`src/rtl/temp_bcd_source.sv`:
```
// Two-channel binary-to-BCD temperature source: saturate, double-dabble, hold per channel.
// Optional TEMP_AVG4_EN macro enables a 4-sample moving average per channel.
module temp_bcd_source #(
   parameter logic [7:0] SAT_MAX  = 8'd99,
   parameter logic [7:0] RST_AMB  = 8'h00,
   parameter logic [7:0] RST_CORP = 8'h00
) (
   input  logic       clk,
   input  logic       reset,
   input  logic       sample_valid,
   output logic       sample_ready,
   input  logic       sample_ch,
   input  logic [7:0] sample_data,
   output logic [7:0] temp_amb,
   output logic [7:0] temp_corp,
   output logic       upd_amb,
   output logic       upd_corp,
   output logic       busy,
   output logic       sat
);

   typedef enum logic [1:0] {StIdle, StConv, StLoad} state_e;

   state_e     state;
   logic       ch;
   logic [7:0] bin;
   logic [7:0] bcd;
   logic [2:0] cnt;

   logic       xfer;
   logic [7:0] avg;
   logic       clamp_sat;
   logic [7:0] clamp_v;
   logic [2:0] tens_adj;
   logic [3:0] units_adj;

   assign sample_ready = (state == StIdle);
   assign busy         = ~sample_ready;
   assign xfer         = sample_valid & sample_ready;

`ifdef TEMP_AVG4_EN
   // Only the three previous samples are stored; the fourth window entry is the incoming one.
   logic [7:0] hist [2][3];
   logic [1:0] filled;
   logic [9:0] sum;

   always_comb begin
      if (filled[sample_ch]) begin
         sum = {2'b00, sample_data} + {2'b00, hist[sample_ch][0]} +
               {2'b00, hist[sample_ch][1]} + {2'b00, hist[sample_ch][2]};
      end else begin
         sum = {sample_data, 2'b00};
      end
      avg = 8'(sum >> 2);
   end

   always_ff @(posedge clk) begin
      if (reset) begin
         filled <= 2'b00;
         for (int c = 0; c < 2; c++) begin
            for (int i = 0; i < 3; i++) begin
               hist[c][i] <= 8'h00;
            end
         end
      end else if (xfer) begin
         filled[sample_ch] <= 1'b1;
         if (filled[sample_ch]) begin
            hist[sample_ch][0] <= sample_data;
            hist[sample_ch][1] <= hist[sample_ch][0];
            hist[sample_ch][2] <= hist[sample_ch][1];
         end else begin
            for (int i = 0; i < 3; i++) begin
               hist[sample_ch][i] <= sample_data;
            end
         end
      end
   end
`else
   assign avg = sample_data;
`endif

   assign clamp_sat = (avg > SAT_MAX);
   assign clamp_v   = clamp_sat ? SAT_MAX : avg;

   // Tens digit never exceeds 9, so the adjusted tens bit 3 is always shifted out.
   assign tens_adj  = (bcd[7:4] >= 4'd5) ? bcd[6:4] + 3'd3 : bcd[6:4];
   assign units_adj = (bcd[3:0] >= 4'd5) ? bcd[3:0] + 4'd3 : bcd[3:0];

   always_ff @(posedge clk) begin
      if (reset) begin
         state     <= StIdle;
         ch        <= 1'b0;
         bin       <= 8'h00;
         bcd       <= 8'h00;
         cnt       <= 3'd0;
         temp_amb  <= RST_AMB;
         temp_corp <= RST_CORP;
         upd_amb   <= 1'b0;
         upd_corp  <= 1'b0;
         sat       <= 1'b0;
      end else begin
         upd_amb  <= 1'b0;
         upd_corp <= 1'b0;
         unique case (state)
            StIdle: begin
               if (xfer) begin
                  ch    <= sample_ch;
                  bin   <= clamp_v;
                  sat   <= clamp_sat;
                  bcd   <= 8'h00;
                  cnt   <= 3'd0;
                  state <= StConv;
               end
            end
            StConv: begin
               bcd <= {tens_adj, units_adj, bin[7]};
               bin <= {bin[6:0], 1'b0};
               cnt <= cnt + 3'd1;
               if (cnt == 3'd7) begin
                  state <= StLoad;
               end
            end
            StLoad: begin
               if (ch) begin
                  temp_corp <= bcd;
                  upd_corp  <= 1'b1;
               end else begin
                  temp_amb <= bcd;
                  upd_amb  <= 1'b1;
               end
               state <= StIdle;
            end
            default: state <= StIdle;
         endcase
      end
   end

endmodule

```
`config.mk`:
```
export PLATFORM = ihp-sg13g2
export DESIGN_NAME = temp_bcd_source
export DESIGN_NICKNAME = d
export VERILOG_FILES = /design/src/rtl/temp_bcd_source.sv
export SDC_FILE = /design/constraint.sdc
export NUM_CORES = 1
export LEC_CHECK = 0
export ABC_AREA = 1
export BUFFER_PORTS_ARGS = -buffer_cell sg13g2_buf_4
export CAP_MARGIN = 10
export CORE_MARGIN = 24
export CORE_UTILIZATION = 30
export DETAILED_ROUTE_END_ITERATION = 7
export PLACE_DENSITY = 0.53
export SLEW_MARGIN = 20
export SYNTH_ARGS = -nofsm -noshare
export SYNTH_HDL_FRONTEND = slang
export SYNTH_SLANG_ARGS = --single-unit
```
`constraint.sdc`:
```
create_clock -name clk -period 1.7 [get_ports clk]
set_clock_uncertainty 0.15 [all_clocks]
set_input_delay 0.085 -clock clk [delete_from_list [all_inputs] [get_ports clk]]
set_output_delay 0.085 -clock clk [all_outputs]
set_load 0.005 [all_outputs]
```
==> reports/summary.md, run 1 <==
The floorplan step set the die width to 155.7 um. After technology mapping, the gate count stands at 211. The flow ran to the end, and the final reports show no timing, DRC or antenna violations. The logs give 0 for the post-cts repair resize count and 9 for the number of buffers created by CTS. The number of hold-slack violations in the final timing report came out at 0. The mapped netlist covers 3478 um2. The tools report the library cell used as clock root buffer as sg13g2_buf_4. The internal reg-to-reg setup slack is 0.34 ns. At the pin with the least slew margin, the transition time is 0.3182 ns. The height of the die is 155.7 um, and the hold-critical path depth is 5. For the total number of yosys warnings, the log shows 1. TritonCTS built the clock tree.

The first-pass detailed-route iteration total came out at 4. The starting utilization of the core area came out at 0.3170. The area share of the largest cell type after synthesis was 0.5775; the TritonCTS sink count was 41. The critical path in this run is classified as input pin to flop. The level count of the clock H-tree came out at 3. The worst register-to-register path begins at state[0].

IR analysis of the VDD net gives a maximum drop of 2.163 mV. The number of distinct standard cells referenced by the synthesized netlist was 24. The run gives 0 as the tap cell count.

In this run the static leakage power is 0.4216 uW. The number of hold buffers added after CTS was 10. The tools report the number of global-route vias before repair as 1641. Launch point of the critical path: sample_valid. The largest area contributor in the synthesized netlist was sg13g2_dfrbpq_1. The port buffer count was 32. Entering global routing, the biggest net connects 9 pins.

Summing over every cut layer, the via total after detailed routing is 1540. Setup violations remaining at the end of the flow were counted as 0. The time the worst path needs with I/O delays and setup is 1.403 ns. The number of placement rows was 27; the largest driver fanout on the critical path was 3. The worst hold path begins at sample_data[1].

The share of the synthesized area in compound gates (AO/OA/AOI/OAI) was 0.1857. The remaining antenna violation count came out at 0. For the share of synthesized area occupied by flip-flops and latches, the log shows 0.5775. For the arrival time of data at the critical path endpoint, the log shows 1.37 ns. The endpoint of the worst register-to-register path is bin[0]. Based on the critical path, the design can be clocked at up to 0.7127 GHz.

For this design the top-level I/O count stands at 33. Setup repair after global routing left no endpoint under its margin. The hold slack was 0.03141 ns. The detailed router put a total of 2.950 mm of wire on Metal2.

The first global-routing pass estimated 9.597 mm of wire. The run gives 0 as the number of remaining DRC errors. The area growth from synthesis to layout was 31.19%.

Data on the critical path is required at its endpoint by 1.66 ns. The proportion of synthesized area in mux cells is 0. The logs give 0 for the antenna cell count and 4.696 mm for the detailed-placement wirelength estimate. For the worst-skew pair, the clock arrives at the later sink with an insertion delay of 0.23 ns. The routed length on Metal4 was 19 um; the post-CTS setup-driven buffer insertion count was 0. In this run the mean area of a mapped cell was 16.48 um2. The total congestion overflow was 0; the share of post-route cells with drive strength above 1 was 0.1853. The initial antenna violation count came out at 0. The final setup TNS was 0 ns. The synthesized-area fraction occupied by xor and xnor cells is 0.008347.

The number of max-fanout violations in the final report is 0. The congestion estimate from routability-driven global placement came to 0.4967. The wire length per cell after detailed routing was 19.35 um.

The largest family of logic cells by synthesized area was compound AO/OA/AOI/OAI gates. Max-cap violations in this run came to 0. The tools report the max-slew violation count as 0. Routed wire length: 6.055 mm. The per-cell via count in the routed design was 4.920. The die covers 24230 um2. The post-synthesis sequential element count was 41.

The tightest min-delay check is of the input pin to flop type. Placeable core area: 10970 um2. The tools report the type of origin of the critical path as an input pin. The final clock period utilization by the worst path is 0.8254, and the buffer depth of the longest clock path is 2.

The register clock-pin slew on the reported worst setup and hold paths was 0.05 ns. In the detailed route, the total length drawn on Metal3 is 3.084 mm. The detailed router finished its first iteration with 91 violations.

Count of cells along the worst register-to-register path: 4. The synthesized-area fraction occupied by and/or/nand/nor cells works out to 0.1471. Ranked by total cell area, the synthesized netlist is headed by sg13g2_dfrbpq_1 58%, sg13g2_a21oi_1 9.7%, sg13g2_o21ai_1 7.0%, sg13g2_nand2_1 5.2%, sg13g2_inv_1 3.8%. For hold timing, the worst endpoint is bin[1]. Power spread over the standard cell area amounts to 413.9 nW/um2. The final layout contains 320 nets. Global router's overall resource usage: 0.03592. For the relative slew slack, the log shows 0.8731. STA classifies the critical path endpoint as a flop.
==> cells in the mapped netlist, drive strengths merged <==
library cell / instances
tiehi: 1
xnor2: 2
nand2: 28
nor2b: 1
nand3b: 3
o21ai: 27
dfrbpq: 41
a21oi: 37
nor2: 14
nand4: 3
nand2b: 3
buf: 7
a22oi: 6
nor3: 1
and3: 1
nand3: 5
inv: 31
==> registers in the layout (all words and copies together) (netlist names) <==
register	count
bin	8
temp_amb	8
temp_corp	8
bcd	8
cnt	3
ch	1
upd_corp	1
state	2
upd_amb	1
sat	1
==> power breakdown <==
group          switching (uW)  internal [uW]
clock                     231            207
combinational            63.6           52.4
sequential               8.68           1330
==> worst max path at each step <==
stage	to	slack, ns
2_1_floorplan	bcd[3]	0.76
3_3_place_gp	cnt[2]	0.53
3_5_place_dp	bin[2]	0.51
4_1_cts	bin[0]	0.33
5_1_grt	bin[0]	0.26
6_report	bin[0]	0.30
==> final cells by class <==
cell class	count	area, um2
Clock buffer	9	130.6
Clock inverter	7	38.10
Fill cell	689	6410
Inverter	31	192.3
Multi-Input combinational cell	131	1187
Sequential cell	41	2009
Tie cell	41	297.6
Timing Repair Buffer	53	709.4
==> layer usage <==
metal	global-route usage	share of wire
Metal5	0	0
Metal3	0.06864	0.51
Metal4	0	0.0031
Metal2	0.07531	0.49
==> cells in the final DEF, fill, tap and decap left out <==
cell,synthesis,final
sg13g2_a21oi_1,37,37
sg13g2_a22oi_1,6,6
sg13g2_and3_1,1,1
sg13g2_buf_1,3,10
sg13g2_buf_2,1,1
sg13g2_buf_4,2,41
sg13g2_dfrbpq_1,41,41
sg13g2_dlygate4sd3_1,0,10
sg13g2_inv_1,24,31
sg13g2_inv_2,6,6
sg13g2_inv_8,1,1
sg13g2_nand2_1,25,25
sg13g2_nand2_2,3,3
sg13g2_nand2b_1,3,3
sg13g2_nand3_1,5,5
sg13g2_nand3b_1,3,3
sg13g2_nand4_1,3,3
sg13g2_nor2_1,9,9
sg13g2_nor2_2,5,5
sg13g2_nor2b_2,1,1
sg13g2_nor3_1,1,1
sg13g2_o21ai_1,27,27
sg13g2_tiehi,1,41
sg13g2_xnor2_1,2,2
==> critical path, stage by stage <==
cell and delay (ns):
sg13g2_dlygate4sd3_1 0.36, sg13g2_buf_4 0.08, sg13g2_o21ai_1 0.26, sg13g2_nand2_1 0.12
sg13g2_a21oi_1 0.09, sg13g2_dlygate4sd3_1 0.37
==> cells by family after synthesis <==
family | count (synthesis)
AOI/OAI and AO/OA | 70
and+or+nand+nor | 59
DFF | 41
buffers and inverters | 38
xor gates and xnor gates | 2
other | 1
==> metrics by stage <==
step / cells / total power (uW) / utilization / worst slack, ns / cell area [um2]
floorplan: 251 / 1412 / - / 0.7640 / 3769
global placement: 287 / 1452 / 0.3856 / 0.5345 / 4231
detailed placement: 287 / 1453 / 0.3856 / 0.5080 / 4231
CTS: 313 / 1902 / 0.4158 / 0.3258 / 4563
global route: 313 / 1960 / 0.4158 / 0.2559 / 4563
finish: 313 / 1889 / 0.4158 / 0.2969 / 4563
Note: power is estimated with default switching activity, not from simulation.
==> run 2, diff against run 1 <==
--- a/config.mk
+++ b/config.mk
@@ -5,13 +5,13 @@
 export SDC_FILE = /design/constraint.sdc
 export NUM_CORES = 1
 export LEC_CHECK = 0
-export ABC_AREA = 1
+export ABC_AREA = 0
 export BUFFER_PORTS_ARGS = -buffer_cell sg13g2_buf_4
 export CAP_MARGIN = 10
 export CORE_MARGIN = 24
 export CORE_UTILIZATION = 30
 export DETAILED_ROUTE_END_ITERATION = 7
-export PLACE_DENSITY = 0.53
+export PLACE_DENSITY = 0.55
 export SLEW_MARGIN = 20
 export SYNTH_ARGS = -nofsm -noshare
 export SYNTH_HDL_FRONTEND = slang
==> constraint.sdc (replaced) <==
create_clock -name clk -period 1.2 [get_ports clk]
set_clock_uncertainty 0.15 [all_clocks]
set_input_delay 0.06 -clock clk [delete_from_list [all_inputs] [get_ports clk]]
set_output_delay 0.06 -clock clk [all_outputs]
set_load 0.005 [all_outputs]
==> run 2 against run 1 <==
  * Register-to-register slack got worse by 0.26 ns
  * Non-clock buffer count rose by 6
  * Hold slack improved by 0.0010 ns
  * Critical path type is now flop to flop
==> reports/summary.md, run 2 <==
The transition time at the pin with the least slew margin was 0.1705 ns (-0.1476 ns); the total number of yosys warnings was 1 (unchanged). Largest area contributor in the synthesized netlist: sg13g2_dfrbpq_1. The tools report the hold slack as 0.03241 ns (+0.001003 ns). The number of instances in the synthesized netlist came out at 214 (+1.4%). The fraction of the core area covered by cells at the end of the flow was 0.4041 (-0.01170); the largest voltage drop on the vdd net was 5.540 mV (+160%). The minimum setup slack after placement is -0.01983 ns (-0.5278 ns), and the number of distinct standard cells referenced by the synthesized netlist is 30 (+25%). Final clock period utilization by the worst path: 0.9311. Traced cell by cell, the critical path runs through buf_1 > nand2b_2 > nor4_1 > o21ai_1 > o21ai_1.

The worst setup path is captured at a flop. The placeable core area was 11580 um2 (+5.6%). The flip-flop cell with the highest count after synthesis is sg13g2_dfrbpq_1. The path type of the worst setup path was flop to flop. The root buffer cell chosen for the clock tree is sg13g2_buf_4. The detailed-placement wirelength estimate was 5.065 mm (+7.9%). Setup repair after global routing left no endpoint under its margin. The initial antenna violation count came out at 0 (unchanged).

The buffer and inverter count on the worst path is 1 (-2). For the total via count after detailed routing, the log shows 1660 (+7.8%). Relative to the synthesized area, the layout overhead comes to 30.17%.

Max-slew violation count: 0 (unchanged). The level count of the clock H-tree was 3 (unchanged). The cell area after placement is 4322 um2 (+2.1%), and the number of buffers created by CTS is 9 (unchanged). The switching share of power is 0.1555 (-0.005112), and the final setup violation count is 0 (unchanged).

Ranked by total cell area, the synthesized netlist is headed by sg13g2_dfrbpq_1 56%, sg13g2_nand2_1 9.5%, sg13g2_a21oi_1 5.8%, sg13g2_o21ai_1 3.8%, sg13g2_nor2_1 3.4%. The pin count of the biggest net entering global routing was 9 (unchanged); the part of the power in registers was 0.711 (+0.004). The tap cell count was 0 (unchanged); the number of nets in the layout was 327 (+2.2%). The number of placement rows is 28 (+3.7%), and the number of DRC markers in iteration 0 is 65 (-29%).

Final estimated routing congestion in global placement: 0.5117 (+3.0%). The logs give 0.03861 (+0.002685) for the global router's overall resource usage and 0.23 ns (about the same) for the clock latency at the later pin of the worst-skew pair. The path category of the worst min-delay check was input pin to flop.

Share of synthesized area occupied by flip-flops and latches: 0.5586 (-0.01892). The setup slack after layout was 0.08266 ns (-0.2142 ns). For the buffer depth of the longest clock path, the log shows 2 (unchanged).

The share of post-route cells with drive strength above 1 works out to 0.1719 (-0.01343). Width of the die: 157.5 um (+1.2%). The full die area is 24800 um2 (+2.3%). The power per cell area works out to 566.9 nW/um2 (+37%).

The largest individual stage delay along the critical path comes from the cell sg13g2_dfrbpq_1. The share of power burned in combinational logic is 0.057 (-0.004). Most repeated cell in the gate-level netlist after synthesis: sg13g2_nand2_1. The first-pass detailed-route iteration total was 4 (unchanged). The logs give 0 (unchanged) for the number of hold-slack violations in the final timing report and 0.8950 GHz for the upper clock frequency limit. The arrival time of data at the critical path endpoint was 1.06 ns (-0.31 ns); the area share of the largest cell type after synthesis was 0.5586 (-0.01892). The dominant cell type by count on the critical path was sg13g2_o21ai_1. TritonCTS built the clock tree.

The overall power was 2654 uW (+40%); the final cell area excluding filler cells was 4681 um2 (+2.6%). The wire length per cell after detailed routing is 20.77 um (+7.4%), and the cell area after technology mapping is 3596 um2 (+3.4%). The library cell used most frequently in the layout, excluding fill and tap cells, is sg13g2_nand2_1. The post-synthesis sequential element count was 41 (unchanged). The number of remaining DRC errors came out at 0 (unchanged).

The run gives 6.646 mm (+9.8%) as the routed wire length. The logs give 33 (unchanged) for the count of pins on the block boundary and 0.9320 (+0.05888) for the relative slew slack. By count the netlist is led by 47 x sg13g2_nand2_1, 41 x sg13g2_dfrbpq_1, 23 x sg13g2_a21oi_1, 17 x sg13g2_nor2_1, 15 x sg13g2_o21ai_1. Startpoint of the tightest hold check path: sample_data[6]. The register clock-pin slew on the reported worst setup and hold paths is 0.05 ns (about the same). The per-cell via count in the routed design came out at 5.188 (+5.4%). The flow ran to the end, and the final reports show no timing, DRC or antenna violations. The longest individual stage delay on the worst path is 0.28 ns (-0.09 ns). The remaining antenna violation count was 0 (unchanged); the port buffer count was 32 (unchanged). Average cell area after synthesis: 16.80 um2 (+1.9%). The tools report the antenna cell count as 0 (unchanged).

The top cell types in the final layout, fill and taps aside, are 46 x sg13g2_nand2_1, 41 x sg13g2_tiehi, 41 x sg13g2_buf_4. The largest driver fanout on the critical path is 8 (+5). The first-pass GRT wire length is 10.50 mm (+9.5%), and the endpoint required time on the critical path is 1.15 ns (-0.51 ns). The logs give 1725 (+5.1%) for the number of global-route vias before repair and 0 (unchanged) for the number of max-fanout violations in the final report. The tools report the starting utilization of the core area as 0.3105 (-0.006501).

The number of violations of the max-capacitance limit was 0 (unchanged). The worst setup path is launched from a flop. The cell leakage power was 0.4496 uW (+6.6%); the TritonCTS sink count was 41 (unchanged).

The internal cell power was 2241 uW (+41%). In this run the critical register-to-register path is launched from state[0]. The height of the die was 157.5 um (+1.2%); the time the worst path needs with I/O delays and setup was 1.117 ns.

Dominant delay contributor by cell family on the critical path: flip-flops. The net switching power came out at 412.5 uW (+36%). The run gives 0.232 (about the same) as the clock group share of total power. The run gives 0 (unchanged) as the total congestion overflow. In this run the worst setup path begins at state[0].
[run 2: cell types whose count changed in the layout (fill, tap and decap cells not counted), moves of 4 or more]
cell / delta
sg13g2_buf_1: +7
sg13g2_inv_2: -6
sg13g2_o21ai_1: -12
sg13g2_nor3_1: +6
sg13g2_or2_1: +6
sg13g2_nand2_1: +21
sg13g2_inv_1: -18
sg13g2_nor2_1: +7
sg13g2_a21oi_1: -14
sg13g2_nor2_2: -4
sg13g2_nor4_1: +5
[run 2: final timing paths]
kind                                to  slack [ns]  depth (start not counted)
worst max-delay path            bcd[1]        0.08                          5
worst min-delay path               sat        0.03                          5
worst max register to register  bcd[1]        0.08                          5
worst min register to register  bin[7]        0.14                          2
[run 2: timing repair]
action,CTS,global route
hold buffers,9,0
setup buffers,2,2
hold endpoints to repair,12,0
endpoints found under the setup margin,4,18
gates resized for setup,1,3
pin swaps,0,1
[run 2: worst min-delay path, stage by stage]
cell and delay [ns]:
sg13g2_buf_4 0.06, sg13g2_nand2_1 0.04, sg13g2_nor2_1 0.06, sg13g2_nor3_1 0.11, sg13g2_nor3_1 0.06
[run 2: layer usage]
metal	routed length, um	share of wire	track usage	up-vias
Metal5	0	0	0	-
Metal1	-	-	-	923
Metal4	35	0.0053	0	0
Metal2	3462	0.52	0.09369	723
Metal3	3148	0.47	0.06401	14
[run 2: kinds of logic after synthesis]
family / share of synthesized area
AO/OA/AOI/OAI: 0.1377
XOR/XNOR: 0.004037
buffers and inverters: 0.05298
flip-flops: 0.5586
multiplexers: 0.005046
other: 0.002018
AND/OR/NAND/NOR: 0.2397
[run 2: stage by stage]
| step | setup TNS, ns | std cells |
|---|---|---|
| floorplan | 0 | 254 |
| global placement | -0.003311 | 291 |
| detailed placement | -0.03111 | 291 |
| CTS | 0 | 318 |
| global route | 0 | 320 |
| finish | 0 | 320 |
[run 2: cell type report]
class                           count  area (um2)
Inverter                            7       43.55
Clock buffer                        9       130.6
Multi-Input combinational cell    156        1403
Clock inverter                      7       38.10
Tie cell                           41       297.6
Sequential cell                    41        2010
Fill cell                         747        6902
Timing Repair Buffer               59       758.4
[run 2: power groups by stage]
stage               Combinational (uW)  Sequential, uW  Clock (uW)
floorplan                         84.8            1900           0
global placement                   127            1910           0
detailed placement                 127            1910           0
CTS                                148            1890         646
global route                       169            1890         696
finish                             151            1890         615
==> run 3, diff against run 2 <==
--- a/config.mk
+++ b/config.mk
@@ -12,6 +12,7 @@
 export CORE_UTILIZATION = 30
 export DETAILED_ROUTE_END_ITERATION = 7
 export PLACE_DENSITY = 0.55
+export RECOVER_POWER = 25
 export SLEW_MARGIN = 20
 export SYNTH_ARGS = -nofsm -noshare
 export SYNTH_HDL_FRONTEND = slang
==> run 3 against run 2 <==
  * Critical path depth unchanged
  * Fmax is essentially flat
  * Die area unchanged
  * Sequential power about the same
  * Power barely moved
  * Highest routed layer unchanged
  * Largest cell class unchanged
  * Global-route usage did not move
==> reports/summary.md, run 3 (synthesized netlist as in run 2, its figures left out) <==
The dominant cell type by count on the critical path was sg13g2_o21ai_1. The share of power burned in combinational logic is 0.057 (about the same). The height of the die was 157.5 um (unchanged); the level count of the clock H-tree was 3 (unchanged).

The width of the die is 157.5 um (unchanged), and the arrival time of data at the critical path endpoint is 1.06 ns (about the same). Endpoint required time on the critical path: 1.15 ns (about the same). The tools report the library cell used as clock root buffer as sg13g2_buf_4. Count of pins on the block boundary: 33 (unchanged). For the global router's overall resource usage, the log shows 0.03861 (unchanged).

The worst setup path is launched from a flop. The time the worst path needs with I/O delays and setup was 1.117 ns (+0.000001200 ns); the first-pass detailed-route iteration total was 4 (unchanged). Number of global-route vias before repair: 1725 (unchanged). The slowest stage cell on the critical path is sg13g2_dfrbpq_1. The remaining antenna violation count is 0 (unchanged), and the register clock-pin slew on the reported worst setup and hold paths is 0.05 ns (about the same).

The tools report the number of violations of the max-capacitance limit as 0 (unchanged). The most frequent standard cell in the layout excluding fill and tap cells is sg13g2_nand2_1. The tools report the cell leakage power as 0.4468 uW (-0.61%). The TritonCTS sink count came out at 41 (unchanged).

Minimum setup slack after placement: -0.01983 ns (unchanged). The path type of the worst setup path was flop to flop. The final clock period utilization by the worst path works out to 0.9311 (about the same).

The total congestion overflow is 0 (unchanged), and the fraction of the core area covered by cells at the end of the flow is 0.4041 (unchanged). The antenna cell count was 0 (unchanged); the pin count of the biggest net entering global routing was 9 (unchanged). The placeable core area is 11580 um2 (unchanged), and the area growth from synthesis to layout is 30.17% (unchanged).

For the max-slew violation count, the log shows 0 (unchanged). TritonCTS built the clock tree. The tools report the number of remaining DRC errors as 0 (unchanged).

The run gives 0.9313 (about the same) as the relative slew slack. The logs give 0.23 ns (about the same) for the clock latency at the later pin of the worst-skew pair and 0 (unchanged) for the initial antenna violation count. The switching share of power was 0.1556 (about the same).

The logs give 57 (-12%) for the number of DRC markers in iteration 0 and 0.232 (about the same) for the clock group share of total power. The largest driver fanout on the critical path is 8 (unchanged). Routed wire length: 6.633 mm (-0.20%). The tools report the net switching power as 412.8 uW (about the same). The tools report the full die area as 24800 um2 (unchanged). The number of max-fanout violations in the final report came out at 0 (unchanged). The share of post-route cells with drive strength above 1 was 0.1250 (-0.04688). The total via count after detailed routing was 1664 (+0.24%); the tap cell count was 0 (unchanged).

In the layout the commonest cells are 46 x sg13g2_nand2_1, 41 x sg13g2_tiehi, 40 x sg13g2_dfrbpq_1. Number of buffers created by CTS: 9 (unchanged). The longest individual stage delay on the worst path works out to 0.28 ns (about the same). Walking the worst path, the cells encountered are buf_1 > nand2b_2 > nor4_1 > o21ai_1 > o21ai_1. The internal cell power is 2241 uW (about the same), and the buffer depth of the longest clock path is 2 (unchanged). The port buffer count works out to 32 (unchanged). The setup slack after layout was 0.08266 ns (-0.000001200 ns).

For the upper clock frequency limit, the log shows 0.8950 GHz (about the same). The transition time at the pin with the least slew margin came out at 0.1723 ns (+0.001782 ns). The run finished with clean final reports.

The first-pass GRT wire length was 10.50 mm (unchanged). The run gives 327 (unchanged) as the number of nets in the layout. For the detailed-placement wirelength estimate, the log shows 5.065 mm (unchanged).

The number of placement rows was 28 (unchanged); the wire length per cell after detailed routing was 20.73 um (-0.20%). The largest voltage drop on the vdd net was 4.866 mV (-12%); the part of the power in registers was 0.711 (about the same). The run gives 0.3105 (unchanged) as the starting utilization of the core area. The per-cell via count in the routed design was 5.200 (+0.24%); the final estimated routing congestion in global placement was 0.5117 (unchanged). The final setup violation count was 0 (unchanged); the number of hold-slack violations in the final timing report was 0 (unchanged). Path category of the worst min-delay check: input pin to flop. Setup repair after global routing left no endpoint under its margin. The number of filler instances in the final layout is 747 (unchanged), and the power per cell area is 566.9 nW/um2 (about the same). The worst setup path is captured at a flop.
run 3: cell types whose count changed in the layout (fill, tap and decap cells not counted):
cell,previous run,this run
sg13g2_buf_4,41,26
sg13g2_dlygate4sd2_1,0,15
run 3: per-layer routing:
metal	wire [um]	GRT usage	vias up
Metal5	0	0	-
Metal3	3120	0.06401	14
Metal1	-	-	923
Metal2	3477	0.09369	727
Metal4	35	0	0
run 3: area by class of cell:
class	instances	area, um2	area share
timing repair buffer	59	758.4	0.1620
sequential	41	2010	0.4295
clock inverter	7	38.10	0.008140
clock buffer	9	130.6	0.02791
inverter	7	43.55	0.009302
tie	41	297.6	0.06357
multi-input combinational	156	1403	0.2996
run 3: repair_timing:
| action | in CTS | in global routing |
|---|---|---|
| hold endpoints to repair | 12 | 0 |
| endpoints found under the setup margin | 4 | 18 |
| pin swaps | 0 | 1 |
| gates resized for setup | 1 | 3 |
| hold buffers | 9 | 0 |
| setup buffers | 2 | 2 |
run 3: power groups by stage:
stage	logic (uW)	clock network (uW)	registers [uW]
after global placement	127	0	1910
after floorplan	84.8	0	1900
after detailed placement	127	0	1910
after global routing	169	696	1890
final	151	616	1890
after CTS	148	646	1890
run 3: per-stage QoR:
stage               std cells  power [uW]  hold slack, ns  instance area, um2   TNS (ns)
finish                    320        2654         0.03229                4681          0
global route              320        2751         0.03503                4681          0
CTS                       318        2681        0.009346                4656          0
detailed placement        291        2038         0.08817                4322   -0.03111
global placement          291        2038         0.07689                4322  -0.003311
floorplan                 254        1990        0.005567                3886          0
run 3: critical path: cells and delay by family (launching register included):
family | cells | cell delay [ns]
flip-flops | 1 | 0.28
AO/OA/AOI/OAI | 2 | 0.14
AND/OR/NAND/NOR | 2 | 0.25
buffers and inverters | 1 | 0.15
run 3: worst paths after layout:
| kind | startpoint | end | slack (ns) | depth (start not counted) |
|---|---|---|---|---|
| min reg2reg | bin[7] | bin[7] | 0.14 | 2 |
| max reg2reg | state[0] | bcd[1] | 0.08 | 5 |
| max | state[0] | bcd[1] | 0.08 | 5 |
| min | sample_data[6] | sat | 0.03 | 5 |
